<file path="src/rtl/svm_seq_pkg.sv">
// Shared state encoding, default sizes and width helper for the SVM sample sequencer.
package svm_seq_pkg;

    localparam int unsigned N_FEATURES_DEFAULT  = 17;
    localparam int unsigned INPUT_WIDTH_DEFAULT = 4;
    localparam int unsigned CLASS_WIDTH_DEFAULT = 4;

    typedef enum logic [1:0] {
        LOAD = 2'd0,
        RUN  = 2'd1,
        DONE = 2'd2
    } seq_state_e;

    // Counter width able to hold 0..n-1, never narrower than one bit.
    function automatic int unsigned cnt_width(input int unsigned n);
        return (n > 1) ? $clog2(n) : 1;
    endfunction

endpackage

</file>
<file path="src/rtl/svm_seq_watchdog.sv">
// RUN-phase watchdog: counts cycles spent in RUN and flags the last allowed one.
// Only instantiated when SEQ_TIMEOUT_EN is defined.
module svm_seq_watchdog
    import svm_seq_pkg::*;
#(
    parameter int unsigned TIMEOUT_CYCLES = 64
) (
    input  logic clk,
    input  logic rst,
    input  logic run,
    output logic timeout
);

    localparam int unsigned    CntW   = cnt_width(TIMEOUT_CYCLES);
    localparam logic [CntW-1:0] CntMax = CntW'(TIMEOUT_CYCLES - 1);

    logic [CntW-1:0] cnt_q;

    // Held at zero outside RUN so every RUN entry starts a fresh count.
    always_ff @(posedge clk) begin
        if (rst || !run) begin
            cnt_q <= '0;
        end else if (cnt_q != CntMax) begin
            cnt_q <= cnt_q + 1'b1;
        end
    end

    assign timeout = run && (cnt_q == CntMax);

endmodule

</file>
<file path="src/rtl/svm_sample_sequencer.sv">
// Collects N_FEATURES features into a packed sample, runs the classifier and hands off the class.
// Optional RUN watchdog enabled by defining SEQ_TIMEOUT_EN.
module svm_sample_sequencer
    import svm_seq_pkg::*;
#(
    parameter int unsigned N_FEATURES     = N_FEATURES_DEFAULT,
    parameter int unsigned INPUT_WIDTH    = INPUT_WIDTH_DEFAULT,
    parameter int unsigned CLASS_WIDTH    = CLASS_WIDTH_DEFAULT,
    parameter int unsigned TIMEOUT_CYCLES = 64
) (
    input  logic                              clk,
    input  logic                              rst,
    input  logic                              s_valid,
    input  logic [INPUT_WIDTH-1:0]            s_feat,
    output logic                              s_ready,
    output logic [N_FEATURES*INPUT_WIDTH-1:0] feat_vec,
    output logic                              clf_rst_n,
    input  logic                              clf_ready,
    input  logic [CLASS_WIDTH-1:0]            clf_class,
    output logic                              res_valid,
    input  logic                              res_ready,
    output logic [CLASS_WIDTH-1:0]            res_class,
    output logic                              res_err,
    output logic [15:0]                       sample_cnt
);

    localparam int unsigned     VecW    = N_FEATURES * INPUT_WIDTH;
    localparam int unsigned     IdxW    = cnt_width(N_FEATURES);
    localparam logic [IdxW-1:0] LastIdx = IdxW'(N_FEATURES - 1);

    seq_state_e              state_q, state_d;
    logic [IdxW-1:0]         feat_idx_q, feat_idx_d;
    logic [VecW-1:0]         feat_vec_q, feat_vec_d;
    logic [CLASS_WIDTH-1:0]  res_class_q, res_class_d;
    logic [15:0]             sample_cnt_q, sample_cnt_d;
    logic                    clf_ready_q;
    logic                    clf_done;
    logic                    in_run;
    logic                    timeout;

    assign in_run = (state_q == RUN);
    // Rising edge only, so a ready left high from a previous run is ignored.
    assign clf_done = clf_ready && !clf_ready_q;

    always_ff @(posedge clk) begin
        if (rst) begin
            state_q      <= LOAD;
            feat_idx_q   <= '0;
            feat_vec_q   <= '0;
            res_class_q  <= '0;
            sample_cnt_q <= '0;
            clf_ready_q  <= 1'b0;
        end else begin
            state_q      <= state_d;
            feat_idx_q   <= feat_idx_d;
            feat_vec_q   <= feat_vec_d;
            res_class_q  <= res_class_d;
            sample_cnt_q <= sample_cnt_d;
            clf_ready_q  <= clf_ready;
        end
    end

    always_comb begin
        state_d      = state_q;
        feat_idx_d   = feat_idx_q;
        feat_vec_d   = feat_vec_q;
        res_class_d  = res_class_q;
        sample_cnt_d = sample_cnt_q;
        unique case (state_q)
            LOAD: begin
                if (s_valid) begin
                    // First feature ends up in the MSB slice once the sample is complete.
                    feat_vec_d = {feat_vec_q[VecW-INPUT_WIDTH-1:0], s_feat};
                    if (feat_idx_q == LastIdx) begin
                        feat_idx_d = '0;
                        state_d    = RUN;
                    end else begin
                        feat_idx_d = feat_idx_q + 1'b1;
                    end
                end
            end
            RUN: begin
                if (clf_done) begin
                    res_class_d = clf_class;
                    state_d     = DONE;
                end else if (timeout) begin
                    res_class_d = '0;
                    state_d     = DONE;
                end
            end
            DONE: begin
                if (res_ready) begin
                    sample_cnt_d = sample_cnt_q + 1'b1;
                    state_d      = LOAD;
                end
            end
            default: state_d = LOAD;
        endcase
    end

`ifdef SEQ_TIMEOUT_EN
    logic res_err_q;

    svm_seq_watchdog #(
        .TIMEOUT_CYCLES(TIMEOUT_CYCLES)
    ) u_watchdog (
        .clk    (clk),
        .rst    (rst),
        .run    (in_run),
        .timeout(timeout)
    );

    // A completion edge coinciding with the timeout counts as a clean result.
    always_ff @(posedge clk) begin
        if (rst) begin
            res_err_q <= 1'b0;
        end else if (in_run) begin
            if (clf_done) begin
                res_err_q <= 1'b0;
            end else if (timeout) begin
                res_err_q <= 1'b1;
            end
        end
    end

    assign res_err = res_err_q;
`else
    logic unused_timeout_cfg;

    assign timeout            = 1'b0;
    assign unused_timeout_cfg = ^TIMEOUT_CYCLES;
    assign res_err            = 1'b0;
`endif

    assign s_ready    = (state_q == LOAD);
    assign clf_rst_n  = in_run;
    assign res_valid  = (state_q == DONE);
    assign feat_vec   = feat_vec_q;
    assign res_class  = res_class_q;
    assign sample_cnt = sample_cnt_q;

endmodule

</file>
<file path="config.mk">
export PLATFORM = ihp-sg13g2
export DESIGN_NAME = svm_sample_sequencer
export DESIGN_NICKNAME = d
export VERILOG_FILES = /design/src/rtl/svm_seq_pkg.sv /design/src/rtl/svm_seq_watchdog.sv /design/src/rtl/svm_sample_sequencer.sv
export SDC_FILE = /design/constraint.sdc
export NUM_CORES = 1
export LEC_CHECK = 0
export BUFFER_PORTS_ARGS = -buffer_cell sg13g2_buf_2
export CAP_MARGIN = 15
export CORE_ASPECT_RATIO = 1.1
export CORE_MARGIN = 20
export CORE_UTILIZATION = 54
export DETAILED_ROUTE_END_ITERATION = 16
export PLACE_DENSITY = 0.82
export SLEW_MARGIN = 40
export SYNTH_ARGS = -nofsm -noshare
export SYNTH_HDL_FRONTEND = slang
export SYNTH_SLANG_ARGS = --single-unit
</file>
<file path="constraint.sdc">
create_clock -name clk -period 1.3 [get_ports clk]
set_input_delay 0.195 -clock clk [delete_from_list [all_inputs] [get_ports clk]]
set_output_delay 0.195 -clock clk [all_outputs]
set_load 0.03 [all_outputs]
</file>
<file path="ihp-sg13g2_excerpts/config.mk">
# From ihp-sg13g2/config.mk (excerpt)
# The design's config.mk overrides what is set with ?=.
export DONT_USE_CELLS += \
sg13g2_lgcp_1 \
sg13g2_sighold \
sg13g2_slgcp_1 \
sg13g2_dfrbp_2
export CORE_MARGIN ?= 17.5
export PLACE_DENSITY ?= 0.65
export MIN_ROUTING_LAYER    ?= Metal2
export MAX_ROUTING_LAYER    ?= Metal5
</file>
<file path="ihp-sg13g2_excerpts/tech.lef">
# From ihp-sg13g2/lef/sg13g2_tech.lef (excerpt)
LAYER Metal1
  TYPE ROUTING ;
  DIRECTION HORIZONTAL ;
  PITCH 0.42 ;
  WIDTH 0.16 ;
END Metal1
LAYER Metal2
  TYPE ROUTING ;
  DIRECTION VERTICAL ;
  PITCH 0.48 ;
  WIDTH 0.20 ;
END Metal2
LAYER Metal3
  TYPE ROUTING ;
  DIRECTION HORIZONTAL ;
  PITCH 0.42 ;
  WIDTH 0.20 ;
END Metal3
LAYER Metal4
  TYPE ROUTING ;
  DIRECTION VERTICAL ;
  PITCH 0.48 ;
  WIDTH 0.20 ;
END Metal4
LAYER Metal5
  TYPE ROUTING ;
  DIRECTION HORIZONTAL ;
  PITCH 0.42 ;
  WIDTH 0.20 ;
END Metal5
# From ihp-sg13g2/lef/sg13g2_stdcell.lef (excerpt)
SITE CoreSite
  CLASS CORE ;
  SIZE 0.48 BY 3.78 ;
END CoreSite
</file>
<file path="ihp-sg13g2_excerpts/setRC.tcl">
# From ihp-sg13g2/setRC.tcl (excerpt)
# kohm/um and pF/um, for estimates until the routed wires are extracted.
set_layer_rc -layer Metal2 -resistance 2.53519E-03 -capacitance 1.69121E-04
set_layer_rc -layer Metal3 -resistance 1.54329E-03 -capacitance 1.82832E-04
set_layer_rc -layer Metal4 -resistance 6.31424E-04 -capacitance 1.66454E-04
set_layer_rc -layer Metal5 -resistance 6.84051E-04 -capacitance 8.57431E-05
set_wire_rc -signal -resistance 2.07259E-03 -capacitance 1.73072E-04
set_wire_rc -clock -resistance 2.48603E-03 -capacitance 1.44812E-04
</file>
<file path="ihp-sg13g2_excerpts/cells.lib">
/* Excerpt of the cell library that the flow read, with its values unchanged. It holds, for a
   selection of cell families, the type with the most instances after synthesis of run 1. Some cells
   of the worst setup path after synthesis of run 1 are included. Delay tables are given for some
   arcs of that path, cut to the rows and columns near its slews and loads. Where several tables fit
   an arc's edges, the slowest sets its delay; tables that set no delay on this path are left out.
   The other tables are samples, cut to their first index points. Everything else is left out. */
/* ihp-sg13g2/lib/sg13g2_stdcell_typ_1p20V_25C.lib */
library (sg13g2_stdcell_typ_1p20V_25C) {
  delay_model : table_lookup;
  capacitive_load_unit (1,pf);
  leakage_power_unit : "1pW";
  time_unit : "1ns";
  voltage_unit : "1V";
  input_threshold_pct_fall : 50;
  input_threshold_pct_rise : 50;
  nom_temperature : 25;
  nom_voltage : 1.2;
  output_threshold_pct_fall : 50;
  output_threshold_pct_rise : 50;
  slew_lower_threshold_pct_fall : 20;
  slew_lower_threshold_pct_rise : 20;
  slew_upper_threshold_pct_fall : 80;
  slew_upper_threshold_pct_rise : 80;
  operating_conditions (sg13g2_stdcell_typ_1p20V_25C) {
    process : 1;
    temperature : 25;
    voltage : 1.2;
  }
  power_lut_template (POWER_7x7ds1) {
    variable_1 : input_transition_time;
    variable_2 : total_output_net_capacitance;
  }
  lu_table_template (TIMING_DELAY_7x7ds1) {
    variable_1 : input_net_transition;
    variable_2 : total_output_net_capacitance;
  }
  power_lut_template (passive_POWER_7x1ds1) {
    variable_1 : input_transition_time;
  }
  cell (sg13g2_a21oi_1) {
    area : 9.072;
    cell_leakage_power : 114.477;
    pin (Y) {
      direction : "output";
      function : "!((A1*A2)+B1)";
    }
    pin (A1) {
      direction : "input";
      capacitance : 0.00301392;
    }
    pin (A2) {
      direction : "input";
      capacitance : 0.00304949;
    }
    pin (B1) {
      direction : "input";
      capacitance : 0.00287829;
    }
  }
  cell (sg13g2_buf_1) {
    area : 7.2576;
    cell_leakage_power : 110.317;
    pin (X) {
      direction : "output";
      function : "A";
    }
    pin (A) {
      direction : "input";
      capacitance : 0.00226339;
    }
  }
  cell (sg13g2_dfrbpq_1) {
    area : 48.9888;
    cell_leakage_power : 510.516;
    pin (Q) {
      direction : "output";
      function : "IQ";
      timing () {
        related_pin : "CLK";
        timing_sense : non_unate;
        timing_type : rising_edge;
        cell_rise (TIMING_DELAY_7x7ds1) {
          index_1 ("0.0186, 0.0966");
          index_2 ("0.001, 0.0234");
          values ( \
            "0.156312, 0.221556", \
            "0.193883, 0.259702" \
          );
        }
      }
    }
    pin (CLK) {
      direction : "input";
      capacitance : 0.00276968;
      internal_power () {
        rise_power (passive_POWER_7x1ds1) {
          index_1 ("0.0186, 0.0966, 0.174");
          values ( \
            "0.0110468, 0.0106605, 0.0106869" \
          );
        }
      }
    }
    pin (D) {
      direction : "input";
      capacitance : 0.00141962;
    }
    pin (RESET_B) {
      direction : "input";
      capacitance : 0.00508666;
    }
    ff (IQ,IQN) {
      clear : "RESET_B'";
      clocked_on : "CLK";
      next_state : "D";
    }
  }
  cell (sg13g2_mux2_1) {
    area : 18.144;
    pin (X) {
      direction : "output";
      function : "(!S*A0)+(S*A1)";
      timing () {
        related_pin : "S";
        timing_sense : negative_unate;
        timing_type : combinational;
        when : "(A0 * !A1)";
        cell_fall (TIMING_DELAY_7x7ds1) {
          index_1 ("0.0186, 0.0966, 0.174");
          index_2 ("0.001, 0.0234");
          values ( \
            "0.138607, 0.204684", \
            "0.171992, 0.237997", \
            "0.193266, 0.259153" \
          );
        }
      }
    }
    pin (A0) {
      direction : "input";
      capacitance : 0.00278055;
    }
    pin (A1) {
      direction : "input";
      capacitance : 0.00288461;
    }
    pin (S) {
      direction : "input";
      capacitance : 0.00505031;
    }
  }
  cell (sg13g2_nand2_1) {
    area : 7.2576;
    cell_leakage_power : 81.2456;
    pin (Y) {
      direction : "output";
      function : "!(A*B)";
      internal_power () {
        related_pin : "B";
        rise_power (POWER_7x7ds1) {
          index_1 ("0.0186, 0.0966");
          index_2 ("0.001, 0.0234");
          values ( \
            "0.00191815, 0.00206323", \
            "0.00176814, 0.00192937" \
          );
        }
      }
    }
    pin (A) {
      direction : "input";
      capacitance : 0.00288593;
    }
    pin (B) {
      direction : "input";
      capacitance : 0.00297812;
    }
  }
  cell (sg13g2_nand4_1) {
    area : 10.8864;
    pin (Y) {
      direction : "output";
      function : "!(A*B*C*D)";
      timing () {
        related_pin : "C";
        timing_sense : negative_unate;
        timing_type : combinational;
        cell_fall (TIMING_DELAY_7x7ds1) {
          index_1 ("0.174, 0.3294");
          index_2 ("0.001, 0.0234, 0.039");
          values ( \
            "0.122763, 0.31317, 0.436788", \
            "0.149237, 0.359991, 0.487556" \
          );
        }
      }
    }
    pin (A) {
      direction : "input";
      capacitance : 0.00287103;
    }
    pin (B) {
      direction : "input";
      capacitance : 0.00301034;
    }
    pin (C) {
      direction : "input";
      capacitance : 0.00302907;
    }
    pin (D) {
      direction : "input";
      capacitance : 0.00299934;
    }
  }
  cell (sg13g2_nor2_1) {
    area : 7.2576;
    cell_leakage_power : 82.9235;
    pin (Y) {
      direction : "output";
      function : "!(A+B)";
    }
    pin (A) {
      direction : "input";
      capacitance : 0.00304068;
    }
    pin (B) {
      direction : "input";
      capacitance : 0.00291906;
    }
  }
  cell (sg13g2_nor2b_2) {
    area : 12.7008;
    pin (Y) {
      direction : "output";
      function : "!(A+!B_N)";
      timing () {
        related_pin : "B_N";
        timing_sense : positive_unate;
        timing_type : combinational;
        cell_rise (TIMING_DELAY_7x7ds1) {
          index_1 ("0.0186, 0.0966");
          index_2 ("0.001, 0.0468, 0.078");
          values ( \
            "0.0785573, 0.213982, 0.30378", \
            "0.116584, 0.252127, 0.34221" \
          );
        }
      }
    }
    pin (A) {
      direction : "input";
      capacitance : 0.00567165;
    }
    pin (B_N) {
      direction : "input";
      capacitance : 0.00268047;
    }
  }
}
</file>
**Use of the excerpt's cells after synthesis of run 1**

Instances and area:

| library cell | count | total area (sq um) |
|---|---|---|
| nand2_1 | 147 | 1066.9 |
| dfrbpq_1 | 96 | 4702.9 |
| a21oi_1 | 78 | 707.6 |
| buf_1 | 26 | 188.7 |
| nor2_1 | 23 | 166.9 |
| mux2_1 | 10 | 181.4 |
| nand4_1 | 7 | 76.2 |
| nor2b_2 | 1 | 12.7 |
| other types (18) | 64 | 622.3 |
| all cells | 452 | 7725.7 |

**Worst setup path after synthesis of run 1, arc by arc**

No wires, ideal clock.

- Path type: register to register
- Clock arrival at the launching flip-flop: 0.0000 ns

Arc by arc:

| library cell | pins | edge in and out | slew at the input (ns) | fanout | output load (pF) | cell delay (ns) |
|---|---|---|---|---|---|---|
| dfrbpq_1 | CLK->Q | rise->rise | 0.0000 | 4 | 0.0145 | 0.1865 |
| nor2b_2 | B_N->Y | rise->rise | 0.0688 | 6 | 0.0456 | 0.2349 |
| nand4_1 | C->Y | rise->fall | 0.2028 | 6 | 0.0195 | 0.2879 |
| nor3_1 | B->Y | fall->rise | 0.2574 | 1 | 0.0051 | 0.1655 |
| mux2_1 | S->X | rise->fall | 0.1297 | 1 | 0.0014 | 0.1824 |

- Arrival: 1.0570 ns
- Required time: 1.1782 ns
- Path slack: 0.1211 ns

==> reports/metrics.csv, run 1 <==
stage;metric;value;unit
pwr;internal power;5.005;mW
route;vias after detailed routing;3569;
pwr;power share of the clock group;27.6;%
route;Remaining DRCs;0;
logic_synthesis;Seq/Total Area, Yosys;60.87;%
timing;RSZ-0062 raised after global routing;false;
route;DR top layer;Metal4;
worst_setup_path;critical-path maximum fanout;7;
clock_tree;CTS Buffer Depth;2;
floorplanning;die area;25490;um^2
logic_synthesis;Cells after Synth;452;
floorplanning;Die W;154.0;um
clock_tree;CTS tree;done;
placed_design;gpl congestion;0.5343;
pwr;Comb power frac;3.5;%
timing;Worst-Margin Slew;0.2781;ns
clock_tree;clk sink count;96;
logic_synthesis;Mean Syn Cell Area;17.09;um^2
clock_tree;# H-tree levels;4;
pwr;Cell Pwr Density;584.6;nW/um^2
worst_setup_path;Worst Path Arrival;1.35;ns
worst_setup_path;Worst Setup SP;state_q[1]$_SDFFE_PP0P_;
cells_and_area;share of cells above drive strength 1;19.74;%
global_route;vias in the first global route;3601;
worst_setup_path;CP endpoint kind;flip-flop;
status;failing checks;max-fanout violations;
worst_setup_path;R2R Setup Slk;0.15;ns
route;routed length on Metal4;276;um
run;Max-Cap Viols;0;
worst_setup_path;Worst R2R Path Depth;6;
cells_and_area;ANT cells;0;
worst_setup_path;Worst setup endpoint;sample_cnt[5]$_SDFFE_PP0P_;
global_route;largest net degree at the start of global routing;17;
worst_setup_path;critical path data required time;1.51;ns
logic_synthesis;Netlist Area Pre-Place;7726;um^2
floorplanning;Core Area;13760;um^2
logic_synthesis;synth warn;1;
clock_tree;Skew-Pair Late Insertion Delay;0.33;ns
route;routed vias/inst;5.180;
worst_setup_path;launch point of the worst reg-to-reg path;state_q[1]$_SDFFE_PP0P_;
timing;setup total negative slack;0;ns
worst_setup_path;kind of critical path;reg2reg;
global_route;initial antenna violation count;0;
cells_and_area;commonest non-fill, non-tap cells in the layout;nand2_1, buf_2, dfrbpq_1, tiehi, a21oi_1;
timing;final worst-path cycle share;88.10;%
timing;max-fanout violation count;1;
floorplanning;io pins;105;
cells_and_area;Final Util;72.65;%
route;Post-DRT Antenna Nets;0;
placed_design;port buffer count;103;
clock_tree;CTS Root Cell;buf_4;
clock_tree;CTS Buf Count;17;
pwr;Pleak;288.8;nW
timing;endpoints failing hold;0;
timing;clock skew;0.002815;ns
worst_setup_path;reg2reg end;sample_cnt[5]$_SDFFE_PP0P_;
route;routed len/inst;21.20;um
route;DR pass1 iterations;4;
global_route;GRT Overall Usage;8.021;%
cells_and_area;filler instances;646;
timing;fmax;873.1;MHz
floorplanning;Die Height;165.5;um
status;status;finished with violations;
global_route;first-pass GRT wire length;23.31;mm
route;WL Metal3;5.760;mm
timing;final setup fails;0;
pwr;peak supply drop;0.005118;V
worst_setup_path;Critical Path Source Type;flip-flop;
floorplanning;# rows;32;
floorplanning;Initial Util;56.14;%
route;DR iter-0 viols;190;
timing;Final min period;1.145;ns
route;DRT Metal2 WL;8.569;mm
timing;max-slew violations;0;
pwr;sequential power share;68.9;%
logic_synthesis;Synth cell types;26;
route;final wirelength;14.61;mm
worst_hold_path;path type of the worst min-delay path;in2reg;
logic_synthesis;FF+latch count, synth;96;
cells_and_area;Nets;704;
floorplanning;Taps Inserted;0;
clock_tree;# hold bufs at CTS;0;
cells_and_area;Area Growth Syn to Fin;29.40;%
timing;max_slew headroom;88.91;%
clock_tree;clock-pin slew on the worst setup and hold paths;0.03;ns
pwr;switching pwr;0.8392;mW
placed_design;post-detail-place hpwl;11.76;mm
global_route;GRT overflow;0;
cells_and_area;most common cell after layout, fill and taps aside;nand2_1;
pwr;Switching Share;14.36;%
==> cell usage after synthesis <==
library cell | number | area share (%)
or3_1 | 4 | 0.66
tielo | 1 | 0.094
nand3_1 | 3 | 0.35
tiehi | 1 | 0.094
xor2_1 | 4 | 0.75
o21ai_1 | 4 | 0.47
nand2_1 | 147 | 14
inv_1 | 9 | 0.63
nor2b_2 | 1 | 0.16
mux2_1 | 10 | 2.3
nor3_1 | 8 | 0.94
and2_1 | 1 | 0.12
nor2_1 | 23 | 2.2
buf_1 | 26 | 2.4
and3_1 | 2 | 0.33
dfrbpq_1 | 96 | 61
nor2_2 | 1 | 0.14
a21oi_1 | 78 | 9.2
xnor2_1 | 3 | 0.56
nand4_1 | 7 | 0.99
nor4_1 | 2 | 0.28
buf_2 | 4 | 0.47
nand2b_1 | 6 | 0.70
nor2b_1 | 8 | 0.94
or2_1 | 2 | 0.23
nor4_2 | 1 | 0.28
==> sequential cells by signal, indices dropped and copies added (netlist names) <==
| name | cells |
|---|---|
| clf_ready_q | 1 |
| feat_idx_q | 5 |
| feat_vec | 68 |
| res_class | 4 |
| sample_cnt | 16 |
| state_q | 2 |
==> per-layer routing <==
layer	up-vias	global-route usage (%)
Metal2	1587	22.67
Metal3	49	10.93
Metal1	1933	-
Metal5	-	0
Metal4	0	0.1487
==> cells by family (layout without fill, tap and decap cells) <==
family	Yosys count	in the layout	share of synthesized area (%)
buffers and inverters	39	181	3.546
DFF	96	96	60.87
xor gates and xnor gates	7	7	1.315
muxes	10	10	2.349
and+or+nand+nor	216	216	22.10
AOI/OAI and AO/OA	82	82	9.629
other	2	97	0.1879
==> critical path, stage by stage, from the launching register on <==
cell and delay [ns]:
dfrbpq_1 0.22, nor2b_2 0.19, nand4_1 0.14, buf_4 0.12
buf_1 0.13, or3_1 0.16, a21oi_1 0.07
==> through the flow <==
stage	setup slack [ns]	cell area, um^2	hold slack [ns]	power, mW	instances
floorplan	0.1211	8415	0.2851	4.189	547
global placement	0.1072	9569	0.2824	4.263	669
detailed placement	0.04102	9569	0.2886	4.268	669
CTS	0.04021	9961	0.02091	5.874	686
global route	0.02941	9997	0.01200	5.988	689
finish	0.1547	9997	0.03268	5.845	689
==> worst min path at each step <==
stage                                    from                         to  cells after the start
finish                              s_feat[3]   feat_vec[3]$_SDFFE_PP0P_                      3
global route                        s_feat[3]   feat_vec[3]$_SDFFE_PP0P_                      3
CTS                                 s_feat[3]   feat_vec[3]$_SDFFE_PP0P_                      3
detailed placement  feat_vec[67]$_SDFFE_PP0P_  feat_vec[67]$_SDFFE_PP0P_                      2
global placement    feat_vec[67]$_SDFFE_PP0P_  feat_vec[67]$_SDFFE_PP0P_                      2
floorplan                           clf_ready     clf_ready_q$_SDFF_PP0_                      1
==> repair_timing <==
item | 4_1_cts | 5_1_grt
endpoints found under the setup margin | 0 | 8
setup buffers | 0 | 3
gates resized for setup | 0 | 0
==> power by group through the flow <==
stage	sequential [mW]	clock [mW]	combinational, mW
finish	4.03	1.61	0.202
global route	4.03	1.73	0.228
CTS	4.03	1.65	0.198
detailed placement	4.07	0	0.197
global placement	4.07	0	0.193
floorplan	4.08	0	0.109
==> final cells by class <==
class	count	area, um^2	share of cell area, %
clock buffers	17	391.9	3.920
inverters	9	48.99	0.4900
tie cells	97	704.0	7.042
flip-flops and latches	96	4703	47.04
repair buffers	155	1415	14.16
multi-input cells	315	2734	27.35
Note: power is estimated with default switching activity, not from simulation.
==> run 2, diff against run 1 <==
REMOVE_ABC_BUFFERS = 1   (was default)
==> run 2 against run 1 <==
Total power about the same. Clock-buffer cell count unchanged. Cell area shrank 0.24%. Routed wire length increased by 1.2%. Cell count decreased by 0.15%. Worst setup slack worse by 0.072 ns. Critical path depth stayed put. Clock skew rose by 0.0011 ns. The run still ends with max-fanout violations unresolved. Global-route usage barely moved.
==> reports/metrics.csv, run 2 (synthesized netlist as in run 1, its figures left out) <==
stage;metric;value;unit;change
status;status;finished with violations;;unchanged
status;failing checks;max-fanout violations;;unchanged
clock_tree;CTS resizes;0;;unchanged
route;DR iter-0 viols;163;;was 190
clock_tree;clock-pin slew on the worst setup and hold paths;0.03;ns;about the same
floorplanning;Die W;154.0;um;unchanged
worst_setup_path;Buf/Inv on CP;2;;unchanged
floorplanning;# rows;32;;unchanged
worst_setup_path;CP endpoint kind;flip-flop;;unchanged
global_route;first-pass GRT wire length;23.10;mm;was 23.31 mm
route;routed length on Metal4;261;um;was 276 um
floorplanning;Core Area;13760;um^2;unchanged
clock_tree;Skew-Pair Late Insertion Delay;0.33;ns;about the same
worst_setup_path;Worst Path Arrival;1.42;ns;was 1.35 ns
global_route;GRT Overall Usage;7.985;%;was 8.021%
timing;clock skew;0.003947;ns;was 0.002815 ns
floorplanning;Die Height;165.5;um;unchanged
floorplanning;Taps Inserted;0;;unchanged
timing;final worst-path cycle share;93.62;%;was 88.10%
cells_and_area;number of flip-flops in the largest register;68;;unchanged
route;Remaining DRCs;0;;unchanged
cells_and_area;Area Growth Syn to Fin;29.10;%;was 29.40%
route;routed len/inst;21.48;um;was 21.20 um
cells_and_area;Multi-input gate area;2734;um^2;unchanged
global_route;vias in the first global route;3583;;was 3601
route;DR pass1 iterations;4;;unchanged
timing;max-fanout violation count;1;;unchanged
clock_tree;CTS Buf Count;17;;unchanged
timing;fmax;821.6;MHz;was 873.1 MHz
timing;Final min period;1.217;ns;was 1.145 ns
worst_hold_path;hold depth;2;;was 3
worst_setup_path;Worst R2R Path Depth;6;;unchanged
cells_and_area;share of cells above drive strength 1;19.77;%;was 19.74%
route;WL Metal3;6.410;mm;was 5.760 mm
cells_and_area;ANT cells;0;;unchanged
placed_design;gpl congestion;0.5481;;was 0.5343
global_route;GRT overflow;0;;unchanged
worst_setup_path;instance count on the critical path;6;;unchanged
cells_and_area;Nets;703;;was 704
pwr;switching pwr;0.8360;mW;was 0.8392 mW
worst_setup_path;largest delay contributor family on the critical path;simple AND/OR/NAND/NOR gates;;unchanged
cells_and_area;filler instances;656;;was 646
cells_and_area;commonest non-fill, non-tap cells in the layout;nand2_1, buf_2, dfrbpq_1, tiehi, a21oi_1;;unchanged
pwr;Comb power frac;3.5;%;about the same
placed_design;pre-CTS setup slack;0.06014;ns;was 0.04102 ns
pwr;sequential power share;69.0;%;was 68.9%
timing;RSZ-0062 raised after global routing;false;;unchanged
worst_hold_path;worst hold start;clf_ready;;was s_feat[3]
timing;endpoints failing hold;0;;unchanged
worst_setup_path;Crit path largest cell delay;0.21;ns;was 0.22 ns
pwr;Cell Pwr Density;585.6;nW/um^2;was 584.6 nW/um^2
worst_hold_path;path type of the worst min-delay path;in2reg;;unchanged
worst_setup_path;launch point of the worst reg-to-reg path;state_q[1]$_SDFFE_PP0P_;;unchanged
worst_setup_path;Critical Path Source Type;flip-flop;;unchanged
global_route;largest net degree at the start of global routing;17;;unchanged
global_route;initial antenna violation count;0;;unchanged
timing;max_slew headroom;84.29;%;was 88.91%
placed_design;post-detail-place hpwl;11.74;mm;was 11.76 mm
pwr;total power;5.841;mW;was 5.845 mW
clock_tree;CTS tree;done;;unchanged
placed_design;DP Cell Count;667;;was 669
worst_setup_path;R2R Setup Slk;0.08;ns;was 0.15 ns
worst_setup_path;critical-path maximum fanout;7;;unchanged
worst_setup_path;Cell Chain, Critical Path;nor2b_2, nand4_1, buf_4, buf_1, or3_1, a21oi_1;;unchanged
route;vias after detailed routing;3543;;was 3569
pwr;Pleak;284.3;nW;was 288.8 nW
worst_setup_path;reg2reg end;sample_cnt[3]$_SDFFE_PP0P_;;was sample_cnt[5]$_SDFFE_PP0P_
timing;Setup WS post-layout;0.08291;ns;was 0.1547 ns
run;Max-Cap Viols;0;;unchanged
cells_and_area;Register Area;4703;um^2;unchanged
cells_and_area;most common cell after layout, fill and taps aside;nand2_1;;unchanged
worst_setup_path;CP max-delay cell;dfrbpq_1;;unchanged
pwr;peak supply drop;0.01255;V;was 0.005118 V
route;Post-DRT Antenna Nets;0;;unchanged
route;final wirelength;14.78;mm;was 14.61 mm
pwr;power share of the clock group;27.6;%;about the same
timing;final setup fails;0;;unchanged
timing;Worst-Margin Slew;0.3940;ns;was 0.2781 ns
floorplanning;die area;25490;um^2;unchanged
worst_setup_path;kind of critical path;reg2reg;;unchanged
worst_hold_path;sink of the worst hold path;clf_ready_q$_SDFF_PP0_;;was feat_vec[3]$_SDFFE_PP0P_
route;routed vias/inst;5.150;;was 5.180
clock_tree;clk sink count;96;;unchanged
clock_tree;# H-tree levels;4;;unchanged
cells_and_area;Non-Filler Instances;688;;was 689
route;DRT Metal2 WL;8.106;mm;was 8.569 mm
clock_tree;CTS Root Cell;buf_4;;unchanged
worst_setup_path;critical path data required time;1.51;ns;about the same
floorplanning;Initial Util;56.14;%;unchanged
placed_design;port buffer count;103;;unchanged
timing;max-slew violations;0;;unchanged
clock_tree;CTS Buffer Depth;2;;unchanged
floorplanning;io pins;105;;unchanged
pwr;internal power;5.004;mW;was 5.005 mW
pwr;Switching Share;14.31;%;was 14.36%
run 2: cell types whose count changed in the layout (fill, tap and decap cells not counted):
cell / previous run / this run
buf_1: 39 / 38
buf_2: 108 / 111
buf_4: 5 / 2
run 2: routing by layer:
metal,part of all wire (%),vias up,track usage [%]
Metal5,0,-,0
Metal4,1.8,0,0
Metal3,43,66,11.96
Metal2,55,1548,21.26
Metal1,-,1929,-
run 2: worst register-to-register path, stage delays in order, from the launching register on:
cell,delay [ns]
dfrbpq_1,0.21
nor2b_2,0.18
nand4_1,0.20
buf_4,0.14
buf_1,0.13
or3_1,0.16
a21oi_1,0.08
run 2: timing repair:
action	CTS	global route
endpoints found under the setup margin	0	6
hold buffers	0	0
setup buffers	0	4
run 2: power groups by stage:
stage | logic (mW) | clock network [mW] | registers, mW
floorplan | 0.0754 | 0 | 4.08
global placement | 0.192 | 0 | 4.07
detailed placement | 0.196 | 0 | 4.07
CTS | 0.197 | 1.65 | 4.03
global route | 0.228 | 1.74 | 4.03
finish | 0.203 | 1.61 | 4.03
run 2: layout make-up:
| cell class | instances | share of cell area (%) |
|---|---|---|
| Clock buffer | 17 | 3.929 |
| Inverter | 9 | 0.4912 |
| Multi-Input combinational cell | 315 | 27.41 |
| Sequential cell | 96 | 47.15 |
| Tie cell | 97 | 7.058 |
| Timing Repair Buffer | 154 | 13.95 |
run 2: worst max-delay path by stage:
stage / end / slack, ns / from
after floorplan: feat_vec[0]$_SDFFE_PP0P_ / -0.35 / state_q[1]$_SDFFE_PP0P_
after global placement: sample_cnt[5]$_SDFFE_PP0P_ / 0.12 / state_q[1]$_SDFFE_PP0P_
after detailed placement: sample_cnt[3]$_SDFFE_PP0P_ / 0.06 / state_q[1]$_SDFFE_PP0P_
after CTS: sample_cnt[3]$_SDFFE_PP0P_ / 0.04 / state_q[1]$_SDFFE_PP0P_
after global routing: sample_cnt[3]$_SDFFE_PP0P_ / 0.01 / state_q[1]$_SDFFE_PP0P_
final: sample_cnt[3]$_SDFFE_PP0P_ / 0.08 / state_q[1]$_SDFFE_PP0P_
run 2: metrics by stage:
stage	cell area [um^2]	TNS (ns)	hold slack, ns	utilization [%]
final	9974	0	0.03246	72.48
after detailed placement	9546	0	0.2948	69.37
after global placement	9546	0	0.2865	69.37
after CTS	9937	0	0.01706	72.22
after global routing	9974	0	0.009961	72.48
after floorplan	8190	-24.33	0.2477	-
==> run 3, diff against run 2 <==
BUFFER_PORTS_ARGS = default   (was -buffer_cell sg13g2_buf_2)
CORE_UTILIZATION = 60   (was 54)
CTS_CLUSTER_SIZE = 4   (was default)
DONT_BUFFER_PORTS = 1   (was default)
MAX_ROUTING_LAYER = Metal4   (was default)
PLACE_DENSITY = 0.8   (was 0.82)
==> run 3 against run 2 <==
Clock-buffer cell count unchanged. Largest power group unchanged. The run still ends with max-fanout violations unresolved. Total power fell by 0.35%. Sequential share of layout area is 3.0 points higher. Flip-flop and latch count stayed put. Worst setup slack got worse by 0.019 ns. Critical endpoint is now feat_idx_q[2]$_SDFFE_PP0P_. Via count shrank 7.5%. Combinational power decreased by 13%. Utilization rose by 4.1 points.
==> reports/metrics.csv, run 3 (synthesized netlist as in run 1, its figures left out) <==
stage;metric;value;unit;change
status;status;finished with violations;;unchanged
status;failing checks;max-fanout violations;;unchanged
worst_setup_path;largest delay contributor family on the critical path;buffers and inverters;;was simple AND/OR/NAND/NOR gates
worst_setup_path;Critical Path Source Type;flip-flop;;unchanged
pwr;Cell Pwr Density;620.9;nW/um^2;was 585.6 nW/um^2
route;final wirelength;14.16;mm;was 14.78 mm
pwr;sequential power share;69.4;%;was 69.0%
placed_design;gpl congestion;0.6875;;was 0.5481
cells_and_area;ANT cells;0;;unchanged
cells_and_area;Area Growth Syn to Fin;21.32;%;was 29.10%
route;WL Metal3;5.905;mm;was 6.410 mm
worst_setup_path;Worst Path Arrival;1.45;ns;was 1.42 ns
pwr;peak supply drop;0.006945;V;was 0.01255 V
route;routed length on Metal4;243;um;was 261 um
pwr;Pleak;229.0;nW;was 284.3 nW
cells_and_area;share of cells above drive strength 1;6.156;%;was 19.77%
worst_setup_path;Cell Chain, Critical Path;nor2_2, buf_2, nand4_1, xnor2_1, nor2_1, dlygate4sd3_1;;was nor2b_2, nand4_1, buf_4, buf_1, or3_1, a21oi_1
cells_and_area;Final Cell Area;9373;um^2;was 9974 um^2
timing;RSZ-0062 raised after global routing;true;;was false
route;Post-DRT Antenna Nets;0;;unchanged
pwr;total power;5.820;mW;was 5.841 mW
worst_setup_path;CP endpoint kind;flip-flop;;unchanged
pwr;internal power;5.006;mW;was 5.004 mW
route;DRT Metal2 WL;8.014;mm;was 8.106 mm
pwr;switching pwr;0.8136;mW;was 0.8360 mW
floorplanning;Taps Inserted;0;;unchanged
pwr;power share of the clock group;27.5;%;was 27.6%
timing;max-fanout violation count;3;;was 1
clock_tree;# H-tree levels;4;;unchanged
worst_setup_path;critical-path maximum fanout;6;;was 7
global_route;GRT Overall Usage;11.26;%;was 7.985%
global_route;GRT overflow;0;;unchanged
floorplanning;Core Area;12250;um^2;was 13760 um^2
placed_design;port buffer count;0;;was 103
route;vias after detailed routing;3278;;was 3543
cells_and_area;most common cell after layout, fill and taps aside;nand2_1;;unchanged
worst_setup_path;Buf/Inv on CP;2;;unchanged
clock_tree;CTS tree;done;;unchanged
timing;fmax;809.1;MHz;was 821.6 MHz
clock_tree;CTS Root Cell;buf_4;;unchanged
route;routed vias/inst;5.454;;was 5.150
clock_tree;clk sink count;96;;unchanged
global_route;first-pass GRT wire length;21.66;mm;was 23.10 mm
timing;max_slew headroom;87.23;%;was 84.29%
run;Max-Cap Viols;0;;unchanged
global_route;initial antenna violation count;0;;unchanged
floorplanning;die area;23560;um^2;was 25490 um^2
timing;max-slew violations;0;;unchanged
timing;Worst-Margin Slew;0.3201;ns;was 0.3940 ns
timing;final setup fails;0;;unchanged
worst_setup_path;CP max-delay cell;dlygate4sd3_1;;was dfrbpq_1
global_route;largest net degree at the start of global routing;106;;was 17
cells_and_area;Final Util;76.53;%;was 72.48%
timing;endpoints failing hold;0;;unchanged
clock_tree;clock-pin slew on the worst setup and hold paths;0.04;ns;was 0.03 ns
floorplanning;Die Height;159.0;um;was 165.5 um
cells_and_area;number of flip-flops in the largest register;68;;unchanged
route;routed len/inst;23.57;um;was 21.48 um
timing;clock skew;0.003270;ns;was 0.003947 ns
route;DR pass1 iterations;4;;unchanged
cells_and_area;commonest non-fill, non-tap cells in the layout;nand2_1, dfrbpq_1, tiehi, a21oi_1, buf_1;;was nand2_1, buf_2, dfrbpq_1, tiehi, a21oi_1
floorplanning;io pins;105;;unchanged
worst_setup_path;critical path data required time;1.52;ns;was 1.51 ns
cells_and_area;filler instances;526;;was 656
floorplanning;# rows;30;;was 32
cells_and_area;Register Area;4703;um^2;unchanged
route;DR iter-0 viols;131;;was 163
cells_and_area;Nets;616;;was 703
pwr;Switching Share;13.98;%;was 14.31%
cells_and_area;Multi-input gate area;2743;um^2;was 2734 um^2
timing;Final min period;1.236;ns;was 1.217 ns
worst_hold_path;path type of the worst min-delay path;in2reg;;unchanged
pwr;Comb power frac;3.0;%;was 3.5%
route;Remaining DRCs;0;;unchanged
floorplanning;Initial Util;63.08;%;was 56.14%
worst_setup_path;Crit path largest cell delay;0.37;ns;was 0.21 ns
placed_design;placed cell area;8571;um^2;was 9546 um^2
floorplanning;Die W;148.2;um;was 154.0 um
timing;final worst-path cycle share;95.07;%;was 93.62%
clock_tree;CTS Buf Count;17;;unchanged
clock_tree;Skew-Pair Late Insertion Delay;0.33;ns;about the same
global_route;vias in the first global route;3158;;was 3583
placed_design;post-detail-place hpwl;10.27;mm;was 11.74 mm
worst_setup_path;kind of critical path;reg2reg;;unchanged
clock_tree;CTS Buffer Depth;2;;unchanged
-- run 3: cell types whose count changed in the layout (fill, tap and decap cells not counted), sizes merged --
cell         previous run  this run
buf                   171        65
dlygate4sd3             0        19
-- run 3: cell type report --
type | instances | area share [%]
Clock buffer | 17 | 4.181
Multi-Input combinational cell | 315 | 29.27
Sequential cell | 96 | 50.17
Timing Repair Buffer | 67 | 8.343
Inverter | 9 | 0.5226
Tie cell | 97 | 7.511
-- run 3: stage by stage --
| stage | setup TNS [ns] | setup WS [ns] | hold slack [ns] | cells |
|---|---|---|---|---|
| 2_1_floorplan | -24.33 | -0.3520 | 0.2477 | 517 |
| 3_3_place_gp | 0 | 0.1740 | 0.2849 | 560 |
| 3_5_place_dp | 0 | 0.09422 | 0.2859 | 560 |
| 4_1_cts | 0 | 0.01693 | -0.06801 | 591 |
| 5_1_grt | -0.01212 | -0.006950 | 0.01002 | 601 |
| 6_report | 0 | 0.06412 | 0.008345 | 601 |
-- run 3: power by group through the flow --
stage | Combinational [mW] | Sequential [mW] | Clock, mW
2_1_floorplan | 0.0754 | 4.08 | 0
3_3_place_gp | 0.117 | 4.08 | 0
3_5_place_dp | 0.121 | 4.09 | 0
4_1_cts | 0.132 | 4.04 | 1.63
5_1_grt | 0.199 | 4.04 | 1.72
6_report | 0.176 | 4.04 | 1.60
-- run 3: worst paths after layout --
path / slack, ns / cells after the start / start / endpoint
hold reg to reg: 0.35 / 2 / feat_idx_q[4]$_SDFFE_PP0P_ / feat_idx_q[4]$_SDFFE_PP0P_
setup reg to reg: 0.06 / 6 / state_q[1]$_SDFFE_PP0P_ / feat_idx_q[2]$_SDFFE_PP0P_
hold / removal: 0.008 / 2 / rst / feat_idx_q[0]$_SDFFE_PP0P_
setup / recovery: 0.06 / 6 / state_q[1]$_SDFFE_PP0P_ / feat_idx_q[2]$_SDFFE_PP0P_
-- run 3: metal layers --
layer   global-route usage (%)  share of wire [%]  up-vias
Metal2                   21.86                 57     1462
Metal3                   11.78                 42       58
Metal1                       -                  -     1758
Metal4                       0                1.7        0
Metal5                       -                  0        -
-- run 3: worst reg2reg max path, stage by stage, from the launching register on --
cell,delay (ns)
dfrbpq_1,0.21
nor2_2,0.08
buf_2,0.11
nand4_1,0.17
xnor2_1,0.13
nor2_1,0.06
dlygate4sd3_1,0.37
-- run 3: what timing repair did --
action	CTS	global route
resized for setup	0	6
hold buffers	14	6
endpoints found under the setup margin	0	13
setup buffers	0	4
hold endpoints to repair	84	18
